## src/rtl/gato_pkg.sv

```systemverilog
// Shared types and board geometry for the tic-tac-toe CPU opponent.
package gato_pkg;

  typedef logic [3:0] casilla_t;

  typedef enum logic [2:0] {
    StIdle,
    StPensar,
    StPasoAlto,
    StPasoBajo,
    StConfirmar,
    StEsperar
  } estado_cpu_t;

  // Rows, columns, main diagonal, anti-diagonal; search order matters.
  localparam casilla_t LINEAS [8][3] = '{
    '{4'd0, 4'd1, 4'd2},
    '{4'd3, 4'd4, 4'd5},
    '{4'd6, 4'd7, 4'd8},
    '{4'd0, 4'd3, 4'd6},
    '{4'd1, 4'd4, 4'd7},
    '{4'd2, 4'd5, 4'd8},
    '{4'd0, 4'd4, 4'd8},
    '{4'd2, 4'd4, 4'd6}
  };

  localparam casilla_t PREFERENCIA [9] = '{
    4'd4, 4'd0, 4'd2, 4'd6, 4'd8, 4'd1, 4'd3, 4'd5, 4'd7
  };

  // Returns {found, cell}: free cell of the first line holding two marks.
  // Scanned last-to-first so the lowest-numbered matching line wins.
  function automatic logic [4:0] buscar_linea(logic [8:0] marcas, logic [8:0] libre);
    logic [4:0] r;
    casilla_t a, b, c;
    r = '0;
    for (int l = 7; l >= 0; l--) begin
      a = LINEAS[l][0];
      b = LINEAS[l][1];
      c = LINEAS[l][2];
      if (marcas[a] && marcas[b] && libre[c]) r = {1'b1, c};
      if (marcas[a] && libre[b] && marcas[c]) r = {1'b1, b};
      if (libre[a] && marcas[b] && marcas[c]) r = {1'b1, a};
    end
    return r;
  endfunction

endpackage

```

## src/rtl/jugador_auto_if.sv

```systemverilog
// Board/cursor/strobe bundle between the CPU opponent and the game logic.
interface jugador_auto_if;
  import gato_pkg::*;

  logic       turno_cpu;
  logic [8:0] x_ocupadas;
  logic [8:0] o_ocupadas;
  casilla_t   cursor;
  logic       movimiento;
  logic       seleccion;
  logic       ocupado_cpu;
  casilla_t   objetivo;
  logic       sin_jugada;

  modport master (
    input  turno_cpu, x_ocupadas, o_ocupadas, cursor,
    output movimiento, seleccion, ocupado_cpu, objetivo, sin_jugada
  );

  modport slave (
    output turno_cpu, x_ocupadas, o_ocupadas, cursor,
    input  movimiento, seleccion, ocupado_cpu, objetivo, sin_jugada
  );
endinterface

```

## src/rtl/jugador_auto_elegir_casilla.sv

```systemverilog
// Combinational target picker. JUGADOR_AUTO_WIN_BLOCK_EN adds win/block search
// ahead of the fixed preference order.
module elegir_casilla
  import gato_pkg::*;
(
  input  logic [8:0] propias,
  input  logic [8:0] rivales,
  output casilla_t   casilla,
  output logic       hay_libre
);

  logic [8:0] libre;
`ifdef JUGADOR_AUTO_WIN_BLOCK_EN
  logic [4:0] victoria;
  logic [4:0] bloqueo;
`endif

  always_comb begin
    libre     = ~(propias | rivales);
    hay_libre = |libre;
    casilla   = '0;
    for (int i = 8; i >= 0; i--) begin
      if (libre[PREFERENCIA[i]]) casilla = PREFERENCIA[i];
    end
`ifdef JUGADOR_AUTO_WIN_BLOCK_EN
    bloqueo  = buscar_linea(rivales, libre);
    victoria = buscar_linea(propias, libre);
    if (bloqueo[4])  casilla = bloqueo[3:0];
    if (victoria[4]) casilla = victoria[3:0];
`endif
  end

endmodule

```

## src/rtl/jugador_auto.sv

```systemverilog
// CPU opponent: picks a cell, steps the shared cursor with movimiento pulses
// and confirms with seleccion. Strategy depth set by JUGADOR_AUTO_WIN_BLOCK_EN.
module jugador_auto
  import gato_pkg::*;
#(
  parameter bit          CPU_ES_O  = 1'b1,
  parameter int unsigned PULSE_W   = 2,
  parameter int unsigned MAX_PASOS = 9
) (
  input logic            clk,
  input logic            rst,
  jugador_auto_if.master bus
);

  localparam int unsigned CW = $clog2(PULSE_W) + 1;
  localparam int unsigned PW = $clog2(MAX_PASOS + 1);

  estado_cpu_t   estado_q;
  logic [CW-1:0] cnt_q;
  logic [PW-1:0] pasos_q;

  logic [8:0] propias;
  logic [8:0] rivales;
  casilla_t   eleccion;
  logic       hay_libre;
  logic       objetivo_libre;
  logic       abortable;
  logic       ultimo_ciclo;

  assign propias = CPU_ES_O ? bus.o_ocupadas : bus.x_ocupadas;
  assign rivales = CPU_ES_O ? bus.x_ocupadas : bus.o_ocupadas;

  elegir_casilla u_elegir (
    .propias   (propias),
    .rivales   (rivales),
    .casilla   (eleccion),
    .hay_libre (hay_libre)
  );

  assign objetivo_libre = (bus.objetivo <= 4'd8) &&
                          !(bus.x_ocupadas[bus.objetivo] || bus.o_ocupadas[bus.objetivo]);
  assign abortable      = (estado_q == StPensar) || (estado_q == StPasoAlto) ||
                          (estado_q == StPasoBajo) || (estado_q == StConfirmar);
  assign ultimo_ciclo   = (cnt_q == CW'(PULSE_W - 1));

  always_ff @(posedge clk) begin
    if (rst) begin
      estado_q        <= StIdle;
      cnt_q           <= '0;
      pasos_q         <= '0;
      bus.movimiento  <= 1'b0;
      bus.seleccion   <= 1'b0;
      bus.ocupado_cpu <= 1'b0;
      bus.objetivo    <= '0;
      bus.sin_jugada  <= 1'b0;
    end else begin
      bus.seleccion  <= 1'b0;
      bus.sin_jugada <= 1'b0;
      if (abortable && !bus.turno_cpu) begin
        // Turn withdrawn mid-move: abandon without confirming.
        estado_q        <= StIdle;
        bus.movimiento  <= 1'b0;
        bus.ocupado_cpu <= 1'b0;
      end else begin
        unique case (estado_q)
          StIdle: begin
            if (bus.turno_cpu) begin
              estado_q        <= StPensar;
              bus.ocupado_cpu <= 1'b1;
            end
          end
          StPensar: begin
            bus.objetivo <= eleccion;
            pasos_q      <= '0;
            cnt_q        <= '0;
            if (!hay_libre) begin
              bus.sin_jugada <= 1'b1;
              estado_q       <= StEsperar;
            end else if (bus.cursor == eleccion) begin
              estado_q <= StConfirmar;
            end else begin
              bus.movimiento <= 1'b1;
              estado_q       <= StPasoAlto;
            end
          end
          StPasoAlto: begin
            if (ultimo_ciclo) begin
              cnt_q          <= '0;
              bus.movimiento <= 1'b0;
              pasos_q        <= pasos_q + 1'b1;
              estado_q       <= StPasoBajo;
            end else begin
              cnt_q <= cnt_q + 1'b1;
            end
          end
          StPasoBajo: begin
            if (ultimo_ciclo) begin
              cnt_q <= '0;
              if (bus.cursor == bus.objetivo) begin
                estado_q <= StConfirmar;
              end else if (pasos_q == PW'(MAX_PASOS)) begin
                bus.sin_jugada <= 1'b1;
                estado_q       <= StEsperar;
              end else begin
                bus.movimiento <= 1'b1;
                estado_q       <= StPasoAlto;
              end
            end else begin
              cnt_q <= cnt_q + 1'b1;
            end
          end
          StConfirmar: begin
            // The rival may have taken the cell while we were stepping.
            if (objetivo_libre) begin
              bus.seleccion <= 1'b1;
              estado_q      <= StEsperar;
            end else begin
              estado_q <= StPensar;
            end
          end
          StEsperar: begin
            if (!bus.turno_cpu) begin
              estado_q        <= StIdle;
              bus.ocupado_cpu <= 1'b0;
            end
          end
          default: estado_q <= StIdle;
        endcase
      end
    end
  end

endmodule
```

## src/flat_wrapper.sv

```systemverilog
// flat-port wrapper written by rule: the top's interface ports become plain ports
module jugador_auto_flat import gato_pkg::*;
#(
  parameter bit          CPU_ES_O  = 1'b1,
  parameter int unsigned PULSE_W   = 2,
  parameter int unsigned MAX_PASOS = 9
)
  (clk, rst, bus_turno_cpu, bus_x_ocupadas, bus_o_ocupadas, bus_cursor, bus_movimiento, bus_seleccion, bus_ocupado_cpu, bus_objetivo, bus_sin_jugada);
  jugador_auto_if bus_i ();
  input logic clk;
  input logic rst;
  input wire logic [$bits(bus_i.turno_cpu)-1:0] bus_turno_cpu;
  input wire logic [$bits(bus_i.x_ocupadas)-1:0] bus_x_ocupadas;
  input wire logic [$bits(bus_i.o_ocupadas)-1:0] bus_o_ocupadas;
  input wire logic [$bits(bus_i.cursor)-1:0] bus_cursor;
  output wire logic [$bits(bus_i.movimiento)-1:0] bus_movimiento;
  output wire logic [$bits(bus_i.seleccion)-1:0] bus_seleccion;
  output wire logic [$bits(bus_i.ocupado_cpu)-1:0] bus_ocupado_cpu;
  output wire logic [$bits(bus_i.objetivo)-1:0] bus_objetivo;
  output wire logic [$bits(bus_i.sin_jugada)-1:0] bus_sin_jugada;
  assign bus_i.turno_cpu = bus_turno_cpu;
  assign bus_i.x_ocupadas = bus_x_ocupadas;
  assign bus_i.o_ocupadas = bus_o_ocupadas;
  assign bus_i.cursor = bus_cursor;
  assign bus_movimiento = bus_i.movimiento;
  assign bus_seleccion = bus_i.seleccion;
  assign bus_ocupado_cpu = bus_i.ocupado_cpu;
  assign bus_objetivo = bus_i.objetivo;
  assign bus_sin_jugada = bus_i.sin_jugada;
  jugador_auto #(.CPU_ES_O(CPU_ES_O), .PULSE_W(PULSE_W), .MAX_PASOS(MAX_PASOS)) u_core (.clk(clk), .rst(rst), .bus(bus_i));
endmodule
```

## config.mk

```make
export PLATFORM = asap7
export DESIGN_NAME = jugador_auto_flat
export DESIGN_NICKNAME = d
export VERILOG_FILES = /design/src/rtl/gato_pkg.sv /design/src/rtl/jugador_auto_if.sv /design/src/rtl/jugador_auto_elegir_casilla.sv /design/src/rtl/jugador_auto.sv /design/src/flat_wrapper.sv
export SDC_FILE = /design/constraint.sdc
export NUM_CORES = 1
export LEC_CHECK = 0
export BUFFER_PORTS_ARGS = -buffer_cell BUFx2_ASAP7_75t_R
export CORE_MARGIN = 1.5
export CORE_UTILIZATION = 60
export CORNER = BC
export CTS_CLUSTER_SIZE = 16
export DETAILED_ROUTE_END_ITERATION = 16
export GPL_ROUTABILITY_DRIVEN = 0
export GPL_TIMING_DRIVEN = 0
export PLACE_DENSITY_LB_ADDON = 0.3
export SKIP_CTS_REPAIR_TIMING = 1
export SKIP_LAST_GASP = 1
export SYNTH_ARGS = -nofsm -noshare
export SYNTH_HDL_FRONTEND = slang
export SYNTH_HIERARCHICAL = 1
export SYNTH_MINIMUM_KEEP_SIZE = 0
export SYNTH_SLANG_ARGS = --single-unit
```

## constraint.sdc

```tcl
# times in ps, capacitances in fF
create_clock -name clk -period 410 [get_ports clk]
set_input_delay 61.5 -clock clk [delete_from_list [all_inputs] [get_ports clk]]
set_output_delay 61.5 -clock clk [all_outputs]
set_load 2 [all_outputs]
```

== Word-level counts from Yosys, hierarchy flattened ==
Cells that the tools add are included.

* Register bits after elaboration: 17
* Bits of input ports: 25
* Output and inout port bits: 8
* Logic and storage cells: 99

* Add/sub/neg operators: 2
* $lt $le $gt $ge: 2
* Equal/unequal tests: 17
* Muxes and demuxes: 43
* Bitwise operators: 4
* Reductions and logical operators: 23

{| class="wikitable"
|+ Operators by type and width
! operator !! number
|-
| $mux 4 || 9
|-
| $mux 3 || 10
|-
| $pmux 3 s6 || 1
|-
| $mux 1 || 15
|-
| $ne 2x2->1 const B || 5
|-
| $not 9->9 || 1
|-
| $or 9x9->9 || 1
|-
| $reduce_or 9->1 || 1
|-
| $bmux 1 s4 || 2
|-
| $eq 4x4->1 || 2
|-
| $pmux 4 s2 || 1
|-
| $reduce_and 7->1 || 1
|-
| $eq 3x2->1 const B || 2
|-
| $eq 3x3->1 const B || 2
|-
| $ne 2x1->1 const B || 3
|-
| $reduce_and 3->1 || 2
|-
| $reduce_bool 2->1 || 3
|-
| $lt 4x5->1 const B || 1
|-
| $add 4x1->4 const B || 1
|-
| $eq 4x4->1 const B || 1
|-
| $le 4x4->1 const B || 1
|-
| $logic_or 1x1->1 || 4
|-
| $pmux 1 s2 || 2
|-
| $pmux 2 s2 || 1
|-
| other kinds (14) || 19
|}

== Logic depth before layout (Yosys ltp) ==
Gate-level depths: netlist of the first run.

* Word-level depth: 15
* Depth in mapped cells: 8
* Depth with buffers taken out: 8

== Cells and area by module ==
The synthesis of the first run kept the hierarchy.

{| class="wikitable"
|+ By module, submodules not included
! module !! times used !! cells each !! area an instance (µm²) !! seq. area each (µm²)
|-
| jugador_auto || 1 || 149 || 17.948 || 4.957
|-
| elegir_casilla || 1 || 24 || 2.639 || 0.000
|}

== Worst setup path before layout of the first run ==
OpenSTA, ideal clock, no wires.

* Path kind: input-to-reg
* Start: input bus_o_ocupadas[0]
* End: register u_core/bus.movimiento (netlist name)
* Setup time: 10.1 ps
* Arrival time: 244.9 ps
* Data required time: 399.9 ps
* Path slack: 155.0 ps
* Cell stages on the path: 8
* Buffers on the path: 0
* Cell sequence: OA22x2 > OA211x2 > OA211x2 > XOR2x2 > OR4x1 > AO21x1 > OA211x2 > OA211x2

* Longest elaborated chain between the ends: 7
* Elaborated cells between the ends (all ways): 9
* Those cells by class: eq/ne (3); mux (2); bitwise (2); reduce/logical (2)

{| class="wikitable"
|+ Ends and longest elaborated chain
! item !! line !! text
|-
| from (decl) || flat_wrapper.sv:14 || <nowiki>input wire logic [$bits(bus_i.o_ocupadas)-1:0] bus_o_ocupadas;</nowiki>
|-
| $or 9x9->9 || jugador_auto_elegir_casilla.sv:19 || <nowiki>libre = ~(propias | rivales);</nowiki>
|-
| $not 9->9 || jugador_auto_elegir_casilla.sv:19 ||
|-
| $mux 4 (2 in series) || jugador_auto_elegir_casilla.sv:23 || <nowiki>if (libre[PREFERENCIA[i]]) casilla = PREFERENCIA[i];</nowiki>
|-
| named net u_core.eleccion[0] || jugador_auto.sv:24 || <nowiki>casilla_t eleccion;</nowiki>
|-
| $eq 4x4->1 || jugador_auto.sv:79 || <nowiki>end else if (bus.cursor == eleccion) begin</nowiki>
|-
| $ne 2x2->1 (no source line) || -- ||
|-
| $reduce_and 7->1 (no source line) || -- ||
|}

The timed path passes the listed nets, and every way through them passes these cells.
A chain may end at the register's enable or synchronous reset.

== Worst setup path in the final report of the first run ==
* Start: input bus_x_ocupadas[0]
* End: register u_core/bus.movimiento (netlist name)

* Longest elaborated chain between the ends: 7
* Elaborated cells between the ends (all ways): 9
* Those cells by class: eq/ne (3); mux (2); bitwise (2); reduce/logical (2)

{| class="wikitable"
|+ Ends and longest elaborated chain
! item !! line !! text
|-
| from (decl) || flat_wrapper.sv:13 || <nowiki>input wire logic [$bits(bus_i.x_ocupadas)-1:0] bus_x_ocupadas;</nowiki>
|-
| $or 9x9->9 || jugador_auto_elegir_casilla.sv:19 ||
|-
| $not 9->9 || jugador_auto_elegir_casilla.sv:19 ||
|-
| $mux 4 (2 in series) || jugador_auto_elegir_casilla.sv:23 ||
|-
| named net u_core.eleccion[0] || jugador_auto.sv:24 ||
|-
| $eq 4x4->1 || jugador_auto.sv:79 ||
|-
| $ne 2x2->1 (no source line) || -- ||
|-
| $reduce_and 7->1 (no source line) || -- ||
|}

The timed path passes the listed nets, and every way through them passes these cells.

==> results.toml, run 1 <==
[power]
seqPwrFrac = 0.268
p_switching_mw = 0.1425
clkPwrFrac = 0.132
combPwrFrac = 0.600
p_leak_nw = 16.21
switching_share = 0.3907
intPower_mw = 0.2222
power_mw = 0.3647
peakVddDrop_uv = 12110
p_per_area_nw_per_um2 = 14870

[sta]
worst_slack_ps = 172.5
min_period_ps = 237.5
worstMarginPinSlew_ps = 52.84
hold_viol = 0
slew_violations = 0
holdWs_ps = 40.36
finClkSkew_ps = 2.230
rsz0062_at_grt = "false"
finalSetupViolations = 0
post-route-period-util = 0.5792
max_freq_mhz = 4211
setup_tns_ps = 0
relSlewSlack = 0.8349

[worst_setup_path]
worst_r2r_path_depth = 6
path_class = "in2reg"
cp.arrival_ps = 271
critPathMaxFanout = 3
path_common_cell = "OA211x2"
cp_slowest_cell = "OA211x2"
worstPathBufferInverterCount = 1
critPathRequiredTime_ps = 444
r2r_slack_ps = 215
cpPeakStageDelay_ps = 32
r2r-end = "u_core/pasos_q[3]$_SDFFE_PP0P_"
cp-start-kind = "input port"
endpoint_kind = "flop"
timing.rr.start = "u_core/estado_q[1]$_SDFFE_PP0P_"
critPathTopFamily = "compound AO/OA/AOI/OAI gates"
path_cells = "BUFx2 > OA22x2 > OA211x2 > OA211x2 > XOR2x2 > OR4x1 > AO21x1 > OA211x2 > OA211x2"

[final_layout]
drive_gt1_frac = 0.4904
syn2layout_area_growth_pct = 19.12
n_antenna_cell = 0
fin_nets = 234

[placed_design]
pre_cts_ws_ps = 131.0
dp_hpwl_um = 358.3
portBuffers = 31

[global_routing]
grt_overflow = 0
track_usage = 0.06567
grt_pass1_wl_um = 687
grt_max_degree = 11
grt_pass1_vias = 1645

[routing]
vias = 1706
detail_route.vias_per_cell = 6.824
wl_per_cell_um = 1.712
first_pass_iters = 2
drc = 0
drt-initial-drc-count = 26
ant_nets = 0
wirelength_um = 428

[floorplan]
die_x_um = 8.857
die_h_um = 8.857
core_area_um2 = 33.07
start_util = 0.6226
die_area_um2 = 78.45
num_rows = 21
pin_count = 33

[synth]
synth-seq-cells = 17
ys_types = 41
synth_area_per_cell_um2 = 0.1190
synthTopCellsByArea = "DFFHQNx1 (24%), OA211x2 (9.1%), OR3x1 (5.5%)"
synthDominantCellAreaShare = 0.2408
netlist_top_cells_count = "INVx1 (20), DFFHQNx1 (17), OA211x2 (16)"
yosys_most_used_dff = "DFFHQNx1"
yosys_warnings = 34
syn-num-nets = 198
synth_area_um2 = 20.59
synth-async-reset-ratio = 0
synth_seq_area_share = 0.2408
syn_inst = 173
synth_most_common_cell = "INVx1"
synth_top_area_cell = "DFFHQNx1"

[worst_hold_path]
hp-start = "rst"
hold_path.class = "in2reg"
min_path_cells = 3
hold_path_end = "u_core/cnt_q[1]$_SDFFE_PP0P_"

[flow_run]
maxCapViolCount = 0

[clock_network]
cts_root_buffer = "BUFx2"
clkLatencyLatePin_ps = 34
cts-buffers-inserted = 3
cts_tree = "done"
clkTransAtPathRegs_ps = 23
h-tree-depth = 1
cts_sinks = 17
cts.path.max_buffers = 2

[status]
status = "complete, no violations"
## through the flow
step	util	area (µm²)	instances
finish	0.7416	24.52	250
global route	0.7416	24.52	250
CTS	0.7416	24.52	250
detailed placement	0.7280	24.07	246
global placement	0.7280	24.07	246
floorplan	-	20.59	173
## power groups by stage
stage	combinational (mW)	clock, mW	sequential (mW)
3_3_place_gp	0.214	0	0.101
6_report	0.219	0.0482	0.0978
4_1_cts	0.218	0.0479	0.0980
2_1_floorplan	0.187	0	0.0998
5_1_grt	0.226	0.0503	0.0986
3_5_place_dp	0.217	0	0.101
## metal layers
metal	wire [µm]	GRT usage	vias to the layer above
M1	-	-	681
M2	141	0.1199	916
M3	219	0.1456	93
M4	51	0.03616	16
M5	15	0.01563	0
M6	0	0	0
M7	0	0	-
## tightest hold or removal path: cells and delay by family
kind,cells,cell delay [ps]
buffers and inverters,2,15
and+or+nand+nor,1,11
## worst max path at each step
stage / from / end / depth (start not counted)
detailed placement: bus_x_ocupadas[0] / u_core/bus.movimiento$_SDFFE_PP0P_ / 9
global placement: bus_x_ocupadas[0] / u_core/bus.movimiento$_SDFFE_PP0P_ / 9
global route: bus_x_ocupadas[0] / u_core/bus.movimiento$_SDFFE_PP0P_ / 9
finish: bus_x_ocupadas[0] / u_core/bus.movimiento$_SDFFE_PP0P_ / 9
floorplan: bus_o_ocupadas[0] / u_core/bus.movimiento$_SDFFE_PP0P_ / 8
CTS: bus_x_ocupadas[0] / u_core/bus.movimiento$_SDFFE_PP0P_ / 9
## cell usage in the layout, fill, tap and decap left out, types with 3 or more instances in the layout
cell type,synthesis,routed
NAND2x1,10,10
OR2x2,8,8
AND4x1,3,3
OR4x1,3,3
AND3x1,7,7
AO21x1,7,7
INVx1,20,20
XNOR2x2,4,4
AND2x2,4,4
OR3x1,13,13
OAI22x1,3,3
DFFHQNx1,17,17
NOR2x1,10,10
OA211x2,16,16
XOR2x2,4,4
BUFx2,2,36
OA21x2,11,11
## sequential cells by signal (all words and copies together) (netlist names)
register and cells:
u_core/bus.movimiento 1, u_core/bus.ocupado_cpu 1, u_core/cnt_q 2, u_core/bus.objetivo 4, u_core/pasos_q 4, u_core/bus.seleccion 1, u_core/bus.sin_jugada 1, u_core/estado_q 3
## logic make-up (layout without fill, tap and decap cells)
family                    after synthesis  after routing  synth area share
xor gates and xnor gates                9              9           0.07082
DFF                                    17             17            0.2408
AOI/OAI and AO/OA                      52             52            0.3017
buffers and inverters                  32             67            0.1013
and+or+nand+nor                        63             63            0.2854
## final cells by class
type	count	area, µm²
fill	166	8.544
tap	42	1.225
timing repair buffer	31	2.260
clock buffer	4	0.4520
inverter	25	1.298
multi-input combinational	124	13.54
buffer	7	0.7873
sequential	17	4.957
No activity file was read; power rests on OpenSTA's default activity.
==> inputs of run 2 (changes only) <==
CORE_UTILIZATION = 55   (was 60)
clock period = 230 ps   (was 410 ps; I/O delays follow)
==> run 2 against run 1 <==
  * Cell area up 1.1%
  * Sequential power up 79%
  * Flip-flop and latch count unchanged
  * Worst hold slack worse by 27 ps
  * Largest cell class unchanged
  * Highest routed layer unchanged
==> results.toml, run 2 (synthesized netlist as in run 1, its figures left out) <==
[worst_setup_path]
path_common_cell = "OA211x2"
critPathMaxFanout = 3
cp.arrival_ps = 242
cp-start-kind = "input port"
critPathRequiredTime_ps = 265
path_cells = "BUFx2 > OA22x2 > OA211x2 > OA211x2 > XOR2x2 > OR4x1 > AO21x1 > OA211x2 > OA211x2"
endpoint_kind = "flop"
worstPathBufferInverterCount = 1
critPathTopFamily = "compound AO/OA/AOI/OAI gates"
cp_slowest_cell = "OA211x2"
path_class = "in2reg"
cpPeakStageDelay_ps = 31

[placed_design]
portBuffers = 31
place_area_um2 = 24.13
dp_hpwl_um = 357.2

[routing]
wl_m4_um = 44
ant_nets = 0
wl_m2_um = 144
wl_per_cell_um = 1.718
wirelength_um = 433
vias = 1704
route.m3.wl_um = 216
drt-initial-drc-count = 25
drc = 0
detail_route.vias_per_cell = 6.762
first_pass_iters = 2
top_layer = "M5"

[final_layout]
regArea_um2 = 4.957
fillers = 200
top_regs = "u_core/bus.objetivo (4), u_core/pasos_q (4), u_core/estado_q (3)"
fin_nets = 234
final_core_util = 0.6838
multi_input_comb_area_um2 = 13.54
n_antenna_cell = 0
syn2layout_area_growth_pct = 20.40
drive_gt1_frac = 0.4904
final_common_cell = "BUFx2"
fin_area_um2 = 24.79
layout_common_cells = "BUFx2 (36), INVx1 (20), DFFHQNx1 (17), OA211x2 (16), OR3x1 (13)"

[floorplan]
die_x_um = 9.118
num_rows = 22
pin_count = 33
core_area_um2 = 36.25
start_util = 0.5680
die_h_um = 9.118
die_area_um2 = 83.14

[status]
status = "complete, no violations"

[sta]
hold_viol = 0
worstMarginPinSlew_ps = 54.64
finClkSkew_ps = 3.572
post-route-period-util = 0.9034
finalSetupViolations = 0
slew_violations = 0
rsz0062_at_grt = "false"
max_freq_mhz = 4813
relSlewSlack = 0.8293
min_period_ps = 207.8

[clock_network]
cts_tree = "done"
cts.path.max_buffers = 2
cts-buffers-inserted = 3
cts_root_buffer = "BUFx2"
h-tree-depth = 1
cts_sinks = 17
clkTransAtPathRegs_ps = 24
clkLatencyLatePin_ps = 35

[global_routing]
grt_pass1_vias = 1667
grt_overflow = 0
grt_pass1_wl_um = 694
grt_max_degree = 12
track_usage = 0.06529

[flow_run]
maxCapViolCount = 0

[power]
p_leak_nw = 16.44
peakVddDrop_uv = 8105
p_per_area_nw_per_um2 = 27540

[worst_hold_path]
hold_path.class = "in2reg"
## run 2: stage by stage
stage	hold WS (ps)	cells	TNS (ps)	setup slack, ps	power [mW]
6_report	13.23	252	0	22.22	0.6825
5_1_grt	13.03	252	0	18.89	0.6991
4_1_cts	12.92	252	0	23.09	0.6816
3_3_place_gp	47.34	248	-31.78	-20.30	0.5629
3_5_place_dp	48.81	248	-32.90	-20.81	0.5670
2_1_floorplan	38.55	173	0	1.991	0.5107
## run 2: layout make-up
type / instances / area share
repair buffers: 31 / 0.09118
multi-input cells: 124 / 0.5465
inverters: 25 / 0.05235
clock buffers: 4 / 0.02647
flip-flops and latches: 17 / 0.2000
plain buffers: 7 / 0.03176
well taps: 44 / 0.05176
## run 2: worst paths after layout
| path | cells after the start | end | slack, ps | startpoint |
|---|---|---|---|---|
| worst max register to register | 6 | u_core/pasos_q[3]$_SDFFE_PP0P_ | 34 | u_core/estado_q[1]$_SDFFE_PP0P_ |
| worst min-delay path | 3 | u_core/cnt_q[1]$_SDFFE_PP0P_ | 13 | rst |
| worst min register to register | 2 | u_core/cnt_q[1]$_SDFFE_PP0P_ | 48 | u_core/cnt_q[1]$_SDFFE_PP0P_ |
| worst max-delay path | 9 | u_core/bus.movimiento$_SDFFE_PP0P_ | 22 | bus_x_ocupadas[0] |
## run 2: where the power goes
part | switching (mW) | total, mW | leakage (nW) | internal (mW)
clock network | 0.0410 | 0.116 | 0.587 | 0.0753
logic | 0.197 | 0.391 | 13.1 | 0.194
registers | 0.0195 | 0.175 | 2.78 | 0.155
## run 2: worst reg2reg max path, delay by kind of cell, from the launching register on
kind            cells  stage delay, ps
compound gates      3              60
buf+inv             1              24
flops               1              51
simple gates        2              56
## run 2: routing by layer
layer  vias to the layer above  global-route usage
M7                           -                   0
M5                           0             0.02704
M2                         884              0.1249
M6                           0                   0
M1                         680                   -
M3                         114              0.1364
M4                          26             0.02908
